File: config.mk
export PLATFORM = ihp-sg13g2
export DESIGN_NAME = mdu_ctrl
export DESIGN_NICKNAME = d
export VERILOG_FILES = /design/src/rtl/mdu_ctrl_pkg.sv /design/src/rtl/mdu_step.sv /design/src/rtl/mdu_ctrl.sv
export SDC_FILE = /design/constraint.sdc
export NUM_CORES = 1
export LEC_CHECK = 0
export BUFFER_PORTS_ARGS = -buffer_cell sg13g2_buf_2
export CAP_MARGIN = 20
export CORE_AREA = 20 20 342 345
export CTS_CLUSTER_DIAMETER = 40
export DETAILED_ROUTE_END_ITERATION = 16
export DIE_AREA = 0 0 362 365
export PLACE_DENSITY = 0.57
export SETUP_SLACK_MARGIN = 0.02
export SLEW_MARGIN = 20
export SYNTH_ARGS = -nofsm -noshare
export SYNTH_HDL_FRONTEND = slang
export SYNTH_SLANG_ARGS = --single-unit
export TNS_END_PERCENT = 100
File: constraint.sdc
create_clock -name clk -period 4.35 [get_ports clk]
set_clock_uncertainty 0.05 [all_clocks]
set_input_delay 0.87 -clock clk [delete_from_list [all_inputs] [get_ports clk]]
set_output_delay 0.87 -clock clk [all_outputs]
set_load 0.05 [all_outputs]
File: src/rtl/mdu_ctrl_pkg.sv
// mdu_ctrl_pkg: shared widths, operation/state encodings and helpers for the
// iterative multiply/divide unit (mdu_ctrl, mdu_step).
package mdu_ctrl_pkg;

    localparam int unsigned XLEN  = 32;
    localparam int unsigned DLEN  = 64;
    localparam int unsigned CNT_W = 6;

    // Operation encodings
    localparam logic [1:0] MDU_MULT  = 2'b00;
    localparam logic [1:0] MDU_MULTU = 2'b01;
    localparam logic [1:0] MDU_DIV   = 2'b10;
    localparam logic [1:0] MDU_DIVU  = 2'b11;

    localparam logic [CNT_W-1:0] MDU_ITERS = CNT_W'(32);

    typedef enum logic [2:0] {
        MDU_S_IDLE = 3'd0,
        MDU_S_PREP = 3'd1,
        MDU_S_CALC = 3'd2,
        MDU_S_FIX  = 3'd3,
        MDU_S_DONE = 3'd4
    } mdu_state_e;

    // Request captured on an accepted start strobe
    typedef struct packed {
        logic [1:0]      op;
        logic [XLEN-1:0] num1;
        logic [XLEN-1:0] num2;
    } mdu_req_t;

    // Magnitude of v when interpreted as signed (sgn=1), else v unchanged
    function automatic logic [XLEN-1:0] mdu_abs(input logic [XLEN-1:0] v, input logic sgn);
        return (sgn && v[XLEN-1]) ? (~v + XLEN'(1)) : v;
    endfunction

endpackage

File: src/rtl/mdu_step.sv
// mdu_step: one combinational radix-2 iteration of the multiply/divide loop.
//   acc_i     : 64-bit working accumulator
//   operand_i : multiplicand (multiply) or divisor magnitude (divide)
//   div_i     : 1 = restoring-divide step, 0 = shift-add multiply step
//   acc_o     : next accumulator (divide: quotient LSB left at 0)
//   qbit_o    : quotient bit produced by a divide step (0 for multiply)
module mdu_step
    import mdu_ctrl_pkg::*;
(
    input  logic [DLEN-1:0] acc_i,
    input  logic [XLEN-1:0] operand_i,
    input  logic            div_i,
    output logic [DLEN-1:0] acc_o,
    output logic            qbit_o
);

    logic [XLEN:0]   sum;
    logic [XLEN:0]   rem_sh;
    logic [XLEN+1:0] diff;

    // Multiply: add into upper half with carry, then shift the whole 65-bit
    // value right. Divide: shift {rem, quot} left, then trial-subtract.
    always_comb begin
        acc_o  = '0;
        qbit_o = 1'b0;
        sum    = {1'b0, acc_i[DLEN-1:XLEN]}
               + (acc_i[0] ? {1'b0, operand_i} : (XLEN+1)'(0));
        rem_sh = acc_i[DLEN-1:XLEN-1];
        diff   = {1'b0, rem_sh} - {2'b00, operand_i};
        if (div_i) begin
            qbit_o = ~diff[XLEN+1];
            acc_o  = {(qbit_o ? diff[XLEN-1:0] : rem_sh[XLEN-1:0]),
                      acc_i[XLEN-2:0], 1'b0};
        end else begin
            acc_o  = {sum, acc_i[XLEN-1:1]};
        end
    end

endmodule

File: src/rtl/mdu_ctrl.sv
// mdu_ctrl: iterative MULT/MULTU/DIV/DIVU sequencer owning HI/LO.
// Build option: MDU_EARLY_OUT_EN - multiply leaves CALC once the remaining
// multiplier bits are zero (results unchanged, divide always 32 steps).
//   clk, rst        : clock, synchronous active-high reset
//   start, op       : request strobe (IDLE only) and operation
//   num1, num2      : rs (multiplicand/dividend), rt (multiplier/divisor)
//   hi_we, lo_we    : MTHI/MTLO enables with data wdata (IDLE/DONE only)
//   busy            : operation in flight (PREP..FIX)
//   done            : one-cycle pulse when HI/LO hold a new result
//   hi, lo          : architectural HI/LO registers
module mdu_ctrl
    import mdu_ctrl_pkg::*;
(
    input  logic            clk,
    input  logic            rst,
    input  logic            start,
    input  logic [1:0]      op,
    input  logic [XLEN-1:0] num1,
    input  logic [XLEN-1:0] num2,
    input  logic            hi_we,
    input  logic            lo_we,
    input  logic [XLEN-1:0] wdata,
    output logic            busy,
    output logic            done,
    output logic [XLEN-1:0] hi,
    output logic [XLEN-1:0] lo
);

    mdu_state_e       state_q, state_d;
    mdu_req_t         req_q, req_d;
    logic [XLEN-1:0]  opnd_q, opnd_d;
    logic [DLEN-1:0]  acc_q, acc_d;
    logic [CNT_W-1:0] cnt_q, cnt_d;
    logic             neg_q, neg_d;
    logic             rneg_q, rneg_d;
    logic             dz_q, dz_d;
    logic [XLEN-1:0]  hi_q, hi_d;
    logic [XLEN-1:0]  lo_q, lo_d;
    logic             busy_q, busy_d;
    logic             done_q, done_d;

    logic             op_div;
    logic             op_signed;
    logic [CNT_W-1:0] cnt_dec;
    logic [DLEN-1:0]  step_acc;
    logic             step_qbit;
    logic [XLEN-1:0]  mag_a;
    logic [XLEN-1:0]  mag_b;
    logic [DLEN-1:0]  prod;
    logic [DLEN-1:0]  prod_fix;
`ifdef MDU_EARLY_OUT_EN
    logic [XLEN-1:0]  rem_mask;
    logic             mul_empty;
`endif

    assign op_div    = req_q.op[1];
    assign op_signed = ~req_q.op[0];
    assign cnt_dec   = cnt_q - CNT_W'(1);

    mdu_step u_step (
        .acc_i     (acc_q),
        .operand_i (opnd_q),
        .div_i     (op_div),
        .acc_o     (step_acc),
        .qbit_o    (step_qbit)
    );

    // Next-state and datapath control
    always_comb begin
        state_d  = state_q;
        req_d    = req_q;
        opnd_d   = opnd_q;
        acc_d    = acc_q;
        cnt_d    = cnt_q;
        neg_d    = neg_q;
        rneg_d   = rneg_q;
        dz_d     = dz_q;
        hi_d     = hi_q;
        lo_d     = lo_q;
        mag_a    = mdu_abs(req_q.num1, op_signed);
        mag_b    = mdu_abs(req_q.num2, op_signed);
`ifdef MDU_EARLY_OUT_EN
        rem_mask  = '0;
        mul_empty = 1'b0;
        // Early exit leaves unconsumed multiplier bits at the bottom
        prod      = acc_q >> cnt_q;
`else
        prod      = acc_q;
`endif
        prod_fix = neg_q ? (~prod + DLEN'(1)) : prod;

        case (state_q)
            MDU_S_IDLE: begin
                if (start) begin
                    req_d   = '{op: op, num1: num1, num2: num2};
                    state_d = MDU_S_PREP;
                end else begin
                    if (hi_we) hi_d = wdata;
                    if (lo_we) lo_d = wdata;
                end
            end
            MDU_S_PREP: begin
                if (op_div) begin
                    acc_d  = {XLEN'(0), mag_a};
                    opnd_d = mag_b;
                end else begin
                    acc_d  = {XLEN'(0), mag_b};
                    opnd_d = mag_a;
                end
                neg_d   = op_signed & (req_q.num1[XLEN-1] ^ req_q.num2[XLEN-1]);
                rneg_d  = op_signed & req_q.num1[XLEN-1];
                dz_d    = op_div & (req_q.num2 == XLEN'(0));
                cnt_d   = MDU_ITERS;
                state_d = MDU_S_CALC;
            end
            MDU_S_CALC: begin
                acc_d = step_acc | DLEN'(step_qbit);
                cnt_d = cnt_dec;
                if (cnt_dec == CNT_W'(0)) state_d = MDU_S_FIX;
`ifdef MDU_EARLY_OUT_EN
                // Remaining multiplier bits sit in acc_d[cnt_dec-1:0]
                rem_mask  = XLEN'((DLEN'(1) << cnt_dec) - DLEN'(1));
                mul_empty = !op_div && ((acc_d[XLEN-1:0] & rem_mask) == XLEN'(0));
                if (mul_empty) state_d = MDU_S_FIX;
`endif
            end
            MDU_S_FIX: begin
                if (!op_div) begin
                    hi_d = prod_fix[DLEN-1:XLEN];
                    lo_d = prod_fix[XLEN-1:0];
                end else if (dz_q) begin
                    hi_d = req_q.num1;
                    lo_d = '1;
                end else begin
                    hi_d = rneg_q ? -acc_q[DLEN-1:XLEN] : acc_q[DLEN-1:XLEN];
                    lo_d = neg_q  ? -acc_q[XLEN-1:0]    : acc_q[XLEN-1:0];
                end
                state_d = MDU_S_DONE;
            end
            MDU_S_DONE: begin
                if (!start) begin
                    if (hi_we) hi_d = wdata;
                    if (lo_we) lo_d = wdata;
                end
                state_d = MDU_S_IDLE;
            end
            default: state_d = MDU_S_IDLE;
        endcase

        busy_d = (state_d == MDU_S_PREP) || (state_d == MDU_S_CALC) || (state_d == MDU_S_FIX);
        done_d = (state_d == MDU_S_DONE);
    end

    // State and output registers
    always_ff @(posedge clk) begin
        if (rst) begin
            state_q <= MDU_S_IDLE;
            req_q   <= '0;
            opnd_q  <= '0;
            acc_q   <= '0;
            cnt_q   <= '0;
            neg_q   <= 1'b0;
            rneg_q  <= 1'b0;
            dz_q    <= 1'b0;
            hi_q    <= '0;
            lo_q    <= '0;
            busy_q  <= 1'b0;
            done_q  <= 1'b0;
        end else begin
            state_q <= state_d;
            req_q   <= req_d;
            opnd_q  <= opnd_d;
            acc_q   <= acc_d;
            cnt_q   <= cnt_d;
            neg_q   <= neg_d;
            rneg_q  <= rneg_d;
            dz_q    <= dz_d;
            hi_q    <= hi_d;
            lo_q    <= lo_d;
            busy_q  <= busy_d;
            done_q  <= done_d;
        end
    end

    assign busy = busy_q;
    assign done = done_q;
    assign hi   = hi_q;
    assign lo   = lo_q;

endmodule

# Word level (Yosys, flattened, before mapping)
# Cells that the tools add are included.
[totals] latch_bits=0 rom_bits=0 mem_count=0 ram_bits=0 input_bits=103 elab_cells=82 ff_bits=240 output_inout_bits=66
[op_classes] reduce_logical=13 div_mod_pow=0 add_sub_neg=8 muxes=26 shift=0 n_eq_ne=11 multipliers=0 bitwise_logic=10 magnitude_cmp=0
[ops] operator="32-bit 2-to-1 mux" count=16
[ops] operator="64-bit 2-to-1 mux" count=2
[ops] operator="32-bit one-hot mux with 2 select lines" count=2
[ops] operator="64-bit one-hot mux with 2 select lines" count=1
[ops] operator="32-bit by 1-bit adder with 32-bit output (second input constant)" count=2
[ops] operator="64-bit by 1-bit adder with 64-bit output (second input constant)" count=1
[ops] operator="32-bit negator" count=2
[ops] operator="32-bit NOT" count=2
[ops] operator="64-bit NOT" count=1
[ops] operator="64-bit by 1-bit bitwise OR with 64-bit output" count=1
[ops] operator="33-bit by 32-bit subtractor with 34-bit output" count=1
[ops] operator="32-bit by 33-bit adder with 33-bit output" count=1
[ops] operator="32-bit zero test" count=1
[ops] operator="3-bit by 2-bit equality test with 1-bit output (second input constant)" count=4
[ops] operator="3-bit one-hot mux with 4 select lines" count=1
[ops] operator="6-bit one-hot mux with 2 select lines" count=1
[ops] operator="3-bit by 1-bit equality test with 1-bit output (second input constant)" count=2
[ops] operator="3-bit equality test (second input constant)" count=2
[ops] operator="6-bit zero test" count=1
[ops] operator="3-bit 2-to-1 mux" count=2
[ops] operator="3-bit AND reduction" count=2
[ops] operator="6-bit by 1-bit subtractor with 6-bit output (second input constant)" count=1
[ops] operator="2-bit by 1-bit != test with 1-bit output (second input constant)" count=2
[ops] operator="2-bit nonzero test" count=2
[ops] operator="other kinds (10)" count=15

# Depth between registers and ports, before layout
# Gate-level depths: netlist (run 1).
[logic_depth] ltp_word=7 mapped_depth=25 mapped_depth_nobuf=17

# By module
# From an unflattened synthesis (run 1), not the netlist that was laid out.
[unflattened] cells_unflattened=3110 hier_area_um2=39860.1
[modules_own_cells] mod="mdu_ctrl" seq_area_each_um2=11708.3 instances=1 cells_per_inst=2120 area_each_um2=30012.6
[modules_own_cells] mod="mdu_step" seq_area_each_um2=0.0 instances=1 cells_per_inst=990 area_each_um2=9847.5

# Least setup slack after synthesis (run 1)
# No wires, ideal clock.
[synth_timing] path_kind="flip-flop to flip-flop" from="register acc_q[0]" to="register hi_q[16], in the netlist hi[16]" n_path_buf=7 synth_period_minus_slack_ps=3027 t_arrival_ps=2837 required_ps=4160 setup_ps=140 path_stages_with_launch=23 slack_ps=1323 path_cell_list="dfrbpq_1 buf_8 or4_1 buf_4 nor4_2 nand4_1 nor4_2 nand4_1 nor4_2 nand4_1 or3_1 buf_4 or4_1 buf_4 or2_1 buf_4 buf_16 nand2_2 buf_8 a21o_1 a22oi_1 a21o_1 a221oi_1"
[synth_between] elab_chain_len=5
[synth_lines] element="start: declaration" line_no="mdu_ctrl.sv:32" source="logic [DLEN-1:0] acc_q, acc_d;"
[synth_lines] element="start signal: assignment" line_no="mdu_ctrl.sv:160" source="acc_q <= '0;"
[synth_lines] element="start signal: assignment" line_no="mdu_ctrl.sv:173" source="acc_q <= acc_d;"
[synth_lines] element="64-bit NOT" line_no="mdu_ctrl.sv:90" source="prod_fix = neg_q ? (~prod + DLEN'(1)) : prod;"
[synth_lines] element="64-bit by 1-bit adder with 64-bit output" line_no="mdu_ctrl.sv:90"
[synth_lines] element="64-bit 2-to-1 mux" line_no="mdu_ctrl.sv:90"
[synth_lines] element="32-bit 2-to-1 mux" line_no="mdu_ctrl.sv:128" source="if (!op_div) begin"
[synth_lines] element="32-bit one-hot mux with 2 select lines" line_no="mdu_ctrl.sv:92" source="case (state_q)"
[synth_lines] element="end signal: assignment" line_no="mdu_ctrl.sv:178" source="hi_q <= hi_d;"
[synth_lines] element="end: declaration" line_no="mdu_ctrl.sv:37" source="logic [XLEN-1:0] hi_q, hi_d;"
# Every way passes these cells.
# A chain may end at the register's enable or synchronous reset.

# Worst setup path after layout (run 1)
[layout_timing] from="register acc_q[0]" to="register acc_q[60]"
[layout_between] elab_chain_len=5
[layout_lines] element="32-bit 2-to-1 mux" line_no="mdu_step.sv:27" source="+ (acc_i[0] ? {1'b0, operand_i} : (XLEN+1)'(0));"
[layout_lines] element="32-bit by 33-bit adder with 33-bit output" line_no="mdu_step.sv:27"
[layout_lines] element="64-bit 2-to-1 mux" line_no="mdu_step.sv:30" source="if (div_i) begin"
[layout_lines] element="64-bit by 1-bit bitwise OR with 64-bit output" line_no="mdu_ctrl.sv:117" source="acc_d = step_acc | DLEN'(step_qbit);"
[layout_lines] element="64-bit one-hot mux with 2 select lines" line_no="mdu_ctrl.sv:92"
# Every way passes these cells.

==> impl_summary.log, run 1 <==
INFO  metric ctsLongestPathBuffers = 3
INFO  metric cts.repair_timing.setup_buffer_count = 0
INFO  metric synth_top_flop_cell = dfrbpq_1
INFO  metric clkSlewWorstSetupHoldPaths = ~20 ps
INFO  metric synth.most_common_cell = nand2_1
INFO  metric synthCells = roughly 2800
INFO  metric hold-path-endpoint = cnt_q[4]$_SDFFE_PP0P_
INFO  metric fillers = approximately 6600
INFO  metric reg_to_reg_slack_setup = roughly 380 ps
INFO  metric post-place-cells = approximately 3100
INFO  metric synth.top_cell.area_share = 32.5%
INFO  metric wire_length_of_the_first_global_routing_pass = 149 mm
INFO  metric hold_path_startpoint = cnt_q[4]$_SDFFE_PP0P_
INFO  metric num_io_pins = 169
INFO  metric worst_slew_pin_slew = just under 900 ps
INFO  metric worst_hold_path.num_cells = 2
INFO  metric cts_repair_resize_count = 0
INFO  metric globalRouteOverflowTotal = 0
INFO  metric tns_setup = 0 ps
INFO  metric rsz_0062_raised_after_global_routing = no
INFO  metric max_cap_viol_count = 0
INFO  metric placement.cell_area = 38300 µm²
INFO  metric tritoncts = built
INFO  metric antenna_cells_inserted = 0
INFO  metric post-route-drc-count = 0
INFO  metric core.rowCount = 85
INFO  metric hold_viol = 0
INFO  metric die_area = 132000 µm²
INFO  metric total_power_density_per_cell_area = 192 nW/µm²
INFO  metric r2r-start = acc_q[0]$_SDFFE_PP0P_
INFO  metric portBuffers = ~170
INFO  metric first_iter_violations = about 1500
INFO  metric run_status = finished clean
INFO  metric number_of_antenna_violations_at_the_first_check_in_global_routing = 0
INFO  metric synth_area = 36000 µm²
INFO  metric vias = between 20000 and 25000
INFO  metric ir_drop = between 0.004 and 0.005 V
INFO  metric areaGrowthSynthToFinish = 16.2%
INFO  metric seq_area_frac_synth = between 30% and 40%
INFO  metric achievable-frequency = 252 MHz
INFO  metric initial_core_util = approximately a third
INFO  metric cts-htree-levels = 3
INFO  metric vias_per_cell = 6.25
INFO  metric route.final.wire_length = 101 mm
INFO  metric maximum_number_of_pins_on_one_net_before_global_route_repair = 9
INFO  metric number_of_global_route_vias_before_repair = 20200
INFO  metric layout.nets = ~3300
INFO  metric cp.arrival = 4080 ps
INFO  metric reg2reg_depth = 20
INFO  metric setup.worst_path.end_class = flop
INFO  metric yosysTopAreaCell = dfrbpq_1
INFO  metric leakage = 4.02 µW
INFO  metric place_hpwl = ~84 mm
INFO  metric post-route-period-util = 91.3%
INFO  metric finalNonFillerCells = about 3200
INFO  metric clock-root-buffer = buf_16
INFO  metric floorplan.die.height = 365 µm
INFO  metric max-slew-margin-rel = 65.3%
INFO  metric firstDrtPassIters = 5
INFO  metric numClockSinks = 239
INFO  metric drv_fanout = 0
INFO  metric report.final.slew_viol_count = 0
INFO  metric worst_ep_required_time = 4460 ps
INFO  metric worstSetupPathType = reg2reg
INFO  metric final_period_minus_worst_setup_slack = 3970 ps
INFO  metric gpl.final_weighted_congestion = 0.557
INFO  metric ys_ff_latch = 239
INFO  metric post_cts_hold_buffer_count = 0
INFO  metric number_of_buffers_inserted_during_clock_tree_synthesis = 64
INFO  metric core = roughly 100000 µm²
INFO  metric wire_per_inst = 31.2 µm
INFO  metric die_width = ~360 µm
INFO  metric stdcell_area = 41900 µm²
INFO  metric final_layout_size_suffix_gt1_share = 8.67%
INFO  metric setup_viol = 0
INFO  metric r2r-end = acc_q[60]$_SDFFE_PP0P_
INFO  metric synth-warning-count = 1
INFO  metric ys_top_cells_by_area = dfrbpq_1 (32%), nand2_1 (8.6%), a21oi_1 (6.9%)
INFO  metric ant_nets = 0
INFO  metric skew_pair_late_insertion_delay = 290 ps
INFO  metric worst_hold_path_type = reg2reg
INFO  metric cp_max_fo = 8
INFO  metric synth_area_per_cell = around 13 µm²
INFO  metric critPathLaunchType = flop
INFO  metric total_chip_power = 8040 µW
INFO  metric n_tap_cell = 0
INFO  metric overall_track_demand_over_capacity_in_global_routing = 9.77%
INFO  metric synthDistinctLibCells = 38
INFO  metric synthTopCellsByCount = nand2_1 (427), buf_1 (332), a21oi_1 (273)
[registers in the layout, summed over array words and instances (netlist names), 3 cells and up]
| register | cells |
|---|---|
| state_q | 3 |
| lo | 32 |
| req_q | 65 |
| acc_q | 64 |
| hi | 32 |
| opnd_q | 32 |
| cnt_q | 6 |
[worst max-delay path: stages (launching register included)]
cell and delay, ps:
dfrbpq_1 310, buf_1 230, buf_2 160, buf_1 150, nand2_1 130, xor2_1 150, or4_1 260, nor4_1 150
a221oi_1 150, o21ai_1 330, nand3_1 190, a221oi_1 160, nor3_1 120, a21oi_1 220, nor4_1 100, nor4_1 300
nand2_1 180, a221oi_1 160, nor3_1 80, nor4_1 170, a21oi_1 90
[power by group]
group / internal [µW] / switching [µW] / total [µW]
combinational: 461 / 823 / 1280
sequential: 3140 / 103 / 3240
clock: 2540 / 980 / 3520
total: 6130 / 1910 / 8040
[placed cells by master, fill, tap and decap left out, types with 10 or more instances in the layout]
cell type	count
buf_2	170
nand3_1	82
or2_1	66
nor2b_1	38
xor2_1	84
a22oi_1	102
inv_4	11
nand3b_1	10
a21o_1	27
a221oi_1	51
a21oi_1	273
and2_1	35
nand2b_1	57
o21ai_1	245
nor2_1	262
tiehi	239
nor4_1	30
nand4_1	19
mux2_1	78
nand2_1	427
buf_16	72
dfrbpq_1	239
inv_1	78
buf_1	273
xnor2_1	131
or4_1	16
nor3_1	68
[worst max-delay path by stage]
stage / startpoint / end / slack (ps) / cells past startpoint
6_report: acc_q[0]$_SDFFE_PP0P_ / acc_q[60]$_SDFFE_PP0P_ / 380 / 20
5_1_grt: acc_q[0]$_SDFFE_PP0P_ / hi[20]$_SDFFE_PP0P_ / 80 / 18
4_1_cts: acc_q[0]$_SDFFE_PP0P_ / hi[24]$_SDFFE_PP0P_ / 440 / 18
3_5_place_dp: acc_q[0]$_SDFFE_PP0P_ / hi[12]$_SDFFE_PP0P_ / 470 / 18
3_3_place_gp: acc_q[0]$_SDFFE_PP0P_ / hi[12]$_SDFFE_PP0P_ / 590 / 18
2_1_floorplan: acc_q[0]$_SDFFE_PP0P_ / hi[16]$_SDFFE_PP0P_ / 1320 / 22
[kinds of logic after synthesis]
logic type | synth area share [%]
flops | 32.5
compound gates | 19.2
mux | 3.93
simple gates | 26.3
buf+inv | 9.50
other cells | 0.0201
xor+xnor | 8.66
[per-stage QoR]
step | setup WS [ps] | util (%) | hold slack, ps
6_report | 378 | 40.5 | 252
5_1_grt | 76.1 | 40.5 | 273
4_1_cts | 442 | 40.5 | 259
3_5_place_dp | 472 | 37.0 | 252
3_3_place_gp | 586 | 37.0 | 246
2_1_floorplan | 1320 | - | 227
[layer usage]
layer   track usage, %  routed length, µm
Metal5               0                150
Metal4           0.373               4710
Metal3            17.6              50000
Metal2            21.4              45800
[cell type report]
type                       count  area [µm²]  area share (%)
multi-input combinational   2133       20900            49.9
sequential                   239       11700            28.0
timing repair buffer         443        3520            8.41
clock buffer                  78        3410            8.13
tie                          239        1730            4.14
inverter                      70         383           0.914
clock inverter                28         227           0.541
(Power assumes the default switching activity.)
==> inputs of run 2 (changes only) <==
Settings changed: PLACE_DENSITY 0.57 to 0.59.
Clock period 4.35 ns to 3.54 ns, I/O delays scaled along.
==> impl_summary.log, run 2 (synthesized netlist as in run 1, its figures left out) <==
INFO  metric run_status = finished clean
INFO  metric post-route-drc-count = 0
INFO  metric initial_core_util = 34.9%
INFO  metric number_of_buffers_inserted_during_clock_tree_synthesis = between 60 and 70
INFO  metric clock-root-buffer = buf_16
INFO  metric ir_drop = 0.00641 V
INFO  metric floorplan.die.height = 365 µm
INFO  metric reg2reg_depth = 19
INFO  metric post-route-period-util = about 93%
INFO  metric max-slew-margin-rel = 73.8%
INFO  metric r2r-end = hi[30]$_SDFFE_PP0P_
INFO  metric final_common_cell = nand2_1
INFO  metric tritoncts = built
INFO  metric timing.critical_path.depth = 19
INFO  metric setup.worst_path.end_class = flop
INFO  metric largest_register = req_q
INFO  metric slowest_delay = 340 ps
INFO  metric rsz_0062_raised_after_global_routing = no
INFO  metric worst_slew_pin_slew = 657 ps
INFO  metric setup.worst_path.start = acc_q[33]$_SDFFE_PP0P_
INFO  metric worst_ep_required_time = 3650 ps
INFO  metric report.final.slew_viol_count = 0
INFO  metric reg_to_reg_slack_setup = 260 ps
INFO  metric critical_path.n_buffers_inverters = 4
INFO  metric drv_fanout = 0
INFO  metric cp.arrival = 3390 ps
INFO  metric worst_path_dominant_cell_family = simple AND/OR/NAND/NOR gates
INFO  metric setup_viol = 0
INFO  metric layout.nets = around 3400
INFO  metric r2r-start = acc_q[33]$_SDFFE_PP0P_
INFO  metric max_reg_flops = 65
INFO  metric hold_path_startpoint = cnt_q[4]$_SDFFE_PP0P_
INFO  metric cts-htree-levels = 3
INFO  metric critPathLaunchType = flop
INFO  metric globalRouteOverflowTotal = 0
INFO  metric number_of_antenna_violations_at_the_first_check_in_global_routing = 0
INFO  metric total_power_density_per_cell_area = ~240 nW/µm²
INFO  metric core.rowCount = 85
INFO  metric top_cell_by_count_worst_path = buf_1
INFO  metric final_layout_size_suffix_gt1_share = 9.37%
INFO  metric antenna_cells_inserted = 0
INFO  metric top_regs = req_q (65), acc_q (64)
INFO  metric leakage = 3.98 µW
INFO  metric path_cells = buf_1 > or4_1 > or4_1 > or2_1 > nor3_1 > nand2_1 > or2_1 > nor2_1 > nand2b_1 > nor3_2 > nand3_1 > buf_4 > buf_1 > buf_1 > a22oi_1 > nor3_1 > a21o_1 > o21ai_1 > a21oi_1
INFO  metric achievable-frequency = 305 MHz
INFO  metric portBuffers = 168
INFO  metric worst_hold_path_type = reg2reg
INFO  metric n_tap_cell = 0
INFO  metric cp_max_fo = 8
INFO  metric setup.worst_path.end = hi[30]$_SDFFE_PP0P_
INFO  metric core = between 100000 and 150000 µm²
INFO  metric max_cap_viol_count = 0
INFO  metric wire_per_inst = 31.0 µm
INFO  metric vias = 20200
INFO  metric die_width = 362 µm
INFO  metric place_hpwl = 84.0 mm
INFO  metric maximum_number_of_pins_on_one_net_before_global_route_repair = 9
INFO  metric num_io_pins = between 150 and 200
INFO  metric worstSetupPathType = reg2reg
INFO  metric crit_slowest_cell = or4_1
INFO  metric vias_per_cell = 6.15
INFO  metric numClockSinks = 239
INFO  metric final_period_minus_worst_setup_slack = 3280 ps
INFO  metric ant_nets = 0
INFO  metric gpl.final_weighted_congestion = ~0.54
INFO  metric firstDrtPassIters = 4
INFO  metric skew_pair_late_insertion_delay = slightly below 300 ps
INFO  metric die_area = 132000 µm²
INFO  metric route.final.wire_length = 102 mm
INFO  metric total_chip_power = between 10000 and 15000 µW
INFO  metric areaGrowthSynthToFinish = 18.1%
INFO  metric clkSlewWorstSetupHoldPaths = 20 ps
INFO  metric number_of_global_route_vias_before_repair = 20300
INFO  metric tns_setup = 0 ps
INFO  metric first_iter_violations = 1097
INFO  metric ctsLongestPathBuffers = 3
INFO  metric overall_track_demand_over_capacity_in_global_routing = 9.85%
INFO  metric wire_length_of_the_first_global_routing_pass = approximately 150 mm
INFO  metric commonest_non_fill_non_tap_cells_in_the_layout = nand2_1 (427), buf_1 (311), a21oi_1 (268), nor2_1 (262), o21ai_1 (245)
INFO  metric hold_viol = 0
## run 2: cell count changes in the layout (fill, tap and decap cells not counted), sizes merged
cell,delta
buf,+64
inv,-6
## run 2: worst min-delay path by stage
stage / slack (ps) / cells after the start / end
final: 260 / 2 / cnt_q[4]$_SDFFE_PP0P_
after global routing: 270 / 2 / cnt_q[4]$_SDFFE_PP0P_
after CTS: 250 / 2 / cnt_q[4]$_SDFFE_PP0P_
after detailed placement: 240 / 2 / cnt_q[4]$_SDFFE_PP0P_
after global placement: 250 / 2 / cnt_q[4]$_SDFFE_PP0P_
after floorplan: 230 / 2 / cnt_q[4]$_SDFFE_PP0P_
## run 2: worst min-delay path, stage by stage, from the launching register on
cell	delay (ps)
dfrbpq_1	170
nand3_1	40
a21oi_1	50
## run 2: where the power goes
part	switching [µW]	internal, µW	total (µW)
combinational	1040	624	1670
sequential	116	3850	3970
clock	1210	3240	4460
total	2370	7720	10100
## run 2: routing by layer
metal / track usage [%] / wire length [µm] / vias to the layer above
Metal5: 0 / 358 / -
Metal3: 18.4 / 51900 / 549
Metal1: - / - / 10300
Metal4: 0.331 / 3600 / 29
Metal2: 20.9 / 46000 / 9342
## run 2: through the flow
| step | cell area (µm²) | utilization (%) | hold WS (ps) | worst slack [ps] | cells |
|---|---|---|---|---|---|
| after floorplan | 37800 | - | 227 | 513 | 3061 |
| after global routing | 42600 | 41.2 | 267 | 30.9 | 3288 |
| after global placement | 38600 | 37.4 | 246 | 191 | 3170 |
| final | 42600 | 41.2 | 256 | 260 | 3288 |
| after detailed placement | 38600 | 37.4 | 244 | 183 | 3170 |
| after CTS | 42400 | 41.0 | 252 | 171 | 3278 |
## run 2: layout make-up
type | instances | area (µm²)
sequential | 239 | 11700
clock buffer | 86 | 3570
inverter | 70 | 383
timing repair buffer | 499 | 4010
tie | 239 | 1730
multi-input combinational | 2133 | 21000
clock inverter | 22 | 158
fill | 6656 | 60800
## run 2: repair_timing
item	CTS	global route
resized for setup	0	14
hold buffers	0	0
setup buffers	0	10
endpoints found under the setup margin	0	16
==> inputs of run 3 (changes only) <==
--- a/config.mk
+++ b/config.mk
@@ -13,2 +13,3 @@
 export DIE_AREA = 0 0 362 365
+export MAX_ROUTING_LAYER = Metal4
 export PLACE_DENSITY = 0.59
==> constraint.sdc (replaced) <==
create_clock -name clk -period 3.54 [get_ports clk]
set_clock_uncertainty 0.05 [all_clocks]
set_input_delay 0 -clock clk [delete_from_list [all_inputs] [get_ports clk]]
set_output_delay 0 -clock clk [all_outputs]
set_load 0.05 [all_outputs]
==> impl_summary.log, run 3 (synthesized netlist as in run 1, its figures left out) <==
INFO  metric numClockSinks = 239
INFO  metric clock-root-buffer = buf_16
INFO  metric skew_pair_late_insertion_delay = 330 ps
INFO  metric die_area = 132000 µm²
INFO  metric top_signal_layer_used = Metal4
INFO  metric layout.nets = roughly 3500
INFO  metric number_of_buffers_inserted_during_clock_tree_synthesis = 78
INFO  metric rsz_0062_raised_after_global_routing = no
INFO  metric firstDrtPassIters = 5
INFO  metric worst_slew_pin_slew = about 880 ps
INFO  metric post-place-ws = approximately 150 ps
INFO  metric areaGrowthSynthToFinish = 23.9%
INFO  metric report.final.slew_viol_count = 0
INFO  metric achievable-frequency = 302 MHz
INFO  metric tns_setup = 0 ps
INFO  metric total_power_density_per_cell_area = 239 nW/µm²
INFO  metric maximum_number_of_pins_on_one_net_before_global_route_repair = 17
INFO  metric max_cap_viol_count = 0
INFO  metric reg_to_reg_slack_setup = 230 ps
INFO  metric vias = 20900
INFO  metric r2r-start = acc_q[0]$_SDFFE_PP0P_
INFO  metric cp_max_fo = 8
INFO  metric worst_slack = 226 ps
INFO  metric final_layout_size_suffix_gt1_share = 8.94%
INFO  metric route.final.wire_length = 105 mm
INFO  metric worst_ep_required_time = 3680 ps
INFO  metric setup_viol = 0
INFO  metric worst_hold_path.num_cells = 3
INFO  metric largest_register = req_q
INFO  metric wl_metal2 = 46.9 mm
INFO  metric wire_per_inst = 30.8 µm
INFO  metric antenna_cells_inserted = 0
INFO  metric wire_length_of_the_first_global_routing_pass = 154 mm
INFO  metric number_of_global_route_vias_before_repair = 20900
INFO  metric run_status = finished, violations left
INFO  metric cp.arrival = 3460 ps
INFO  metric first_iter_violations = ~1200
INFO  metric post-route-period-util = 93.6%
INFO  metric hold-path-endpoint = opnd_q[31]$_SDFFE_PP0P_
INFO  metric critPathLaunchType = flop
INFO  metric globalRouteOverflowTotal = 0
INFO  metric commonest_non_fill_non_tap_cells_in_the_layout = nand2_1 (427), buf_1 (316), a21oi_1 (271), nor2_1 (262), o21ai_1 (245)
INFO  metric number_of_antenna_violations_at_the_first_check_in_global_routing = 0
INFO  metric worst_hold_path_type = in2reg
INFO  metric cts-htree-levels = 4
INFO  metric floorplan.die.height = 365 µm
INFO  metric drv_fanout = 1
INFO  metric final_period_minus_worst_setup_slack = 3310 ps
INFO  metric overall_track_demand_over_capacity_in_global_routing = 14.1%
INFO  metric max_reg_flops = 65
INFO  metric hold_viol = 0
INFO  metric smallest_hold_slack = 55.7 ps
INFO  metric leakage = 3.90 µW
INFO  metric num_io_pins = 169
INFO  metric postLayoutCoreUtil = 43.2%
INFO  metric ir_drop = 0.00565 V
INFO  metric setup.worst_path.end_class = flop
INFO  metric r2r-end = acc_q[62]$_SDFFE_PP0P_
INFO  metric vias_per_cell = 6.14
INFO  metric initial_core_util = 34.9%
INFO  metric max-slew-margin-rel = 64.9%
INFO  metric clkSlewWorstSetupHoldPaths = 20 ps
INFO  metric metal3_routed_wl = 53.4 mm
INFO  metric failed_checks = fanout limit
INFO  metric core.rowCount = between 80 and 90
INFO  metric top_regs = req_q (65), acc_q (64)
INFO  metric core = 103000 µm²
INFO  metric metal4RoutedLength = 4.51 mm
INFO  metric n_tap_cell = 0
INFO  metric worstSetupPathType = reg2reg
INFO  metric gpl.final_weighted_congestion = 0.699
INFO  metric ctsLongestPathBuffers = 3
INFO  metric tritoncts = built
INFO  metric portBuffers = 168
INFO  metric post-route-drc-count = 0
INFO  metric ant_nets = 0
INFO  metric hold_path_startpoint = rst
INFO  metric die_width = 362 µm
INFO  metric place_hpwl = 84.8 mm
INFO  metric reg2reg_depth = 21
INFO  metric final_common_cell = nand2_1
[run 3: timing repair]
| action | CTS | global route |
|---|---|---|
| hold buffers | 103 | 0 |
| resized for setup | 0 | 5 |
| setup endpoints to repair | 0 | 18 |
| setup buffers | 0 | 6 |
| hold endpoints to repair | 130 | 0 |
[run 3: power by group]
part	internal, µW	switching (µW)
Sequential	3860	115
Clock	3650	1300
Combinational	702	1060
Total	8210	2480
[run 3: worst max-delay path, stage by stage (launching register included)]
cell and delay, ps:
dfrbpq_1 230, buf_2 160, buf_1 180, buf_1 150
and3_1 140, or4_1 100, o21ai_1 120, a21o_1 140
a22oi_1 100, nand2b_1 110, o21ai_1 200, a221oi_1 120
buf_2 120, nor3_2 140, a21oi_1 170, o21ai_1 120
nand4_1 190, nor3_1 210, mux2_1 220, nand3_1 60
a22oi_1 60, o21ai_1 100
[run 3: worst max path at each step]
stage	startpoint	end	slack, ps	cells past startpoint
final	acc_q[0]$_SDFFE_PP0P_	acc_q[62]$_SDFFE_PP0P_	230	21
after global routing	acc_q[0]$_SDFFE_PP0P_	acc_q[62]$_SDFFE_PP0P_	20	22
after CTS	acc_q[0]$_SDFFE_PP0P_	acc_q[60]$_SDFFE_PP0P_	140	22
after detailed placement	acc_q[0]$_SDFFE_PP0P_	acc_q[60]$_SDFFE_PP0P_	150	22
after global placement	acc_q[0]$_SDFFE_PP0P_	acc_q[60]$_SDFFE_PP0P_	190	22
after floorplan	acc_q[0]$_SDFFE_PP0P_	hi[16]$_SDFFE_PP0P_	510	22
[run 3: layout make-up]
cell class / count / area, µm²
clock buffers: 92 / 4020
clock inverters: 26 / 174
fillers: 6465 / 58700
inverters: 70 / 383
multi-input cells: 2133 / 20900
flip-flops and latches: 239 / 11700
tie cells: 239 / 1730
repair buffers: 601 / 5690
[run 3: per-layer routing]
metal	GRT usage, %	vias to the layer above
Metal5	-	-
Metal4	0.206	0
Metal3	18.7	619
Metal2	22.1	9702
Metal1	-	10500
[run 3: per-stage QoR]
step / cells / total power, µW / cell area, µm²
after CTS: 3394 / 10700 / 44600
after floorplan: 3061 / 5170 / 37800
final: 3400 / 10700 / 44700
after global routing: 3400 / 11000 / 44700
after global placement: 3173 / 5650 / 38700
after detailed placement: 3173 / 5650 / 38700
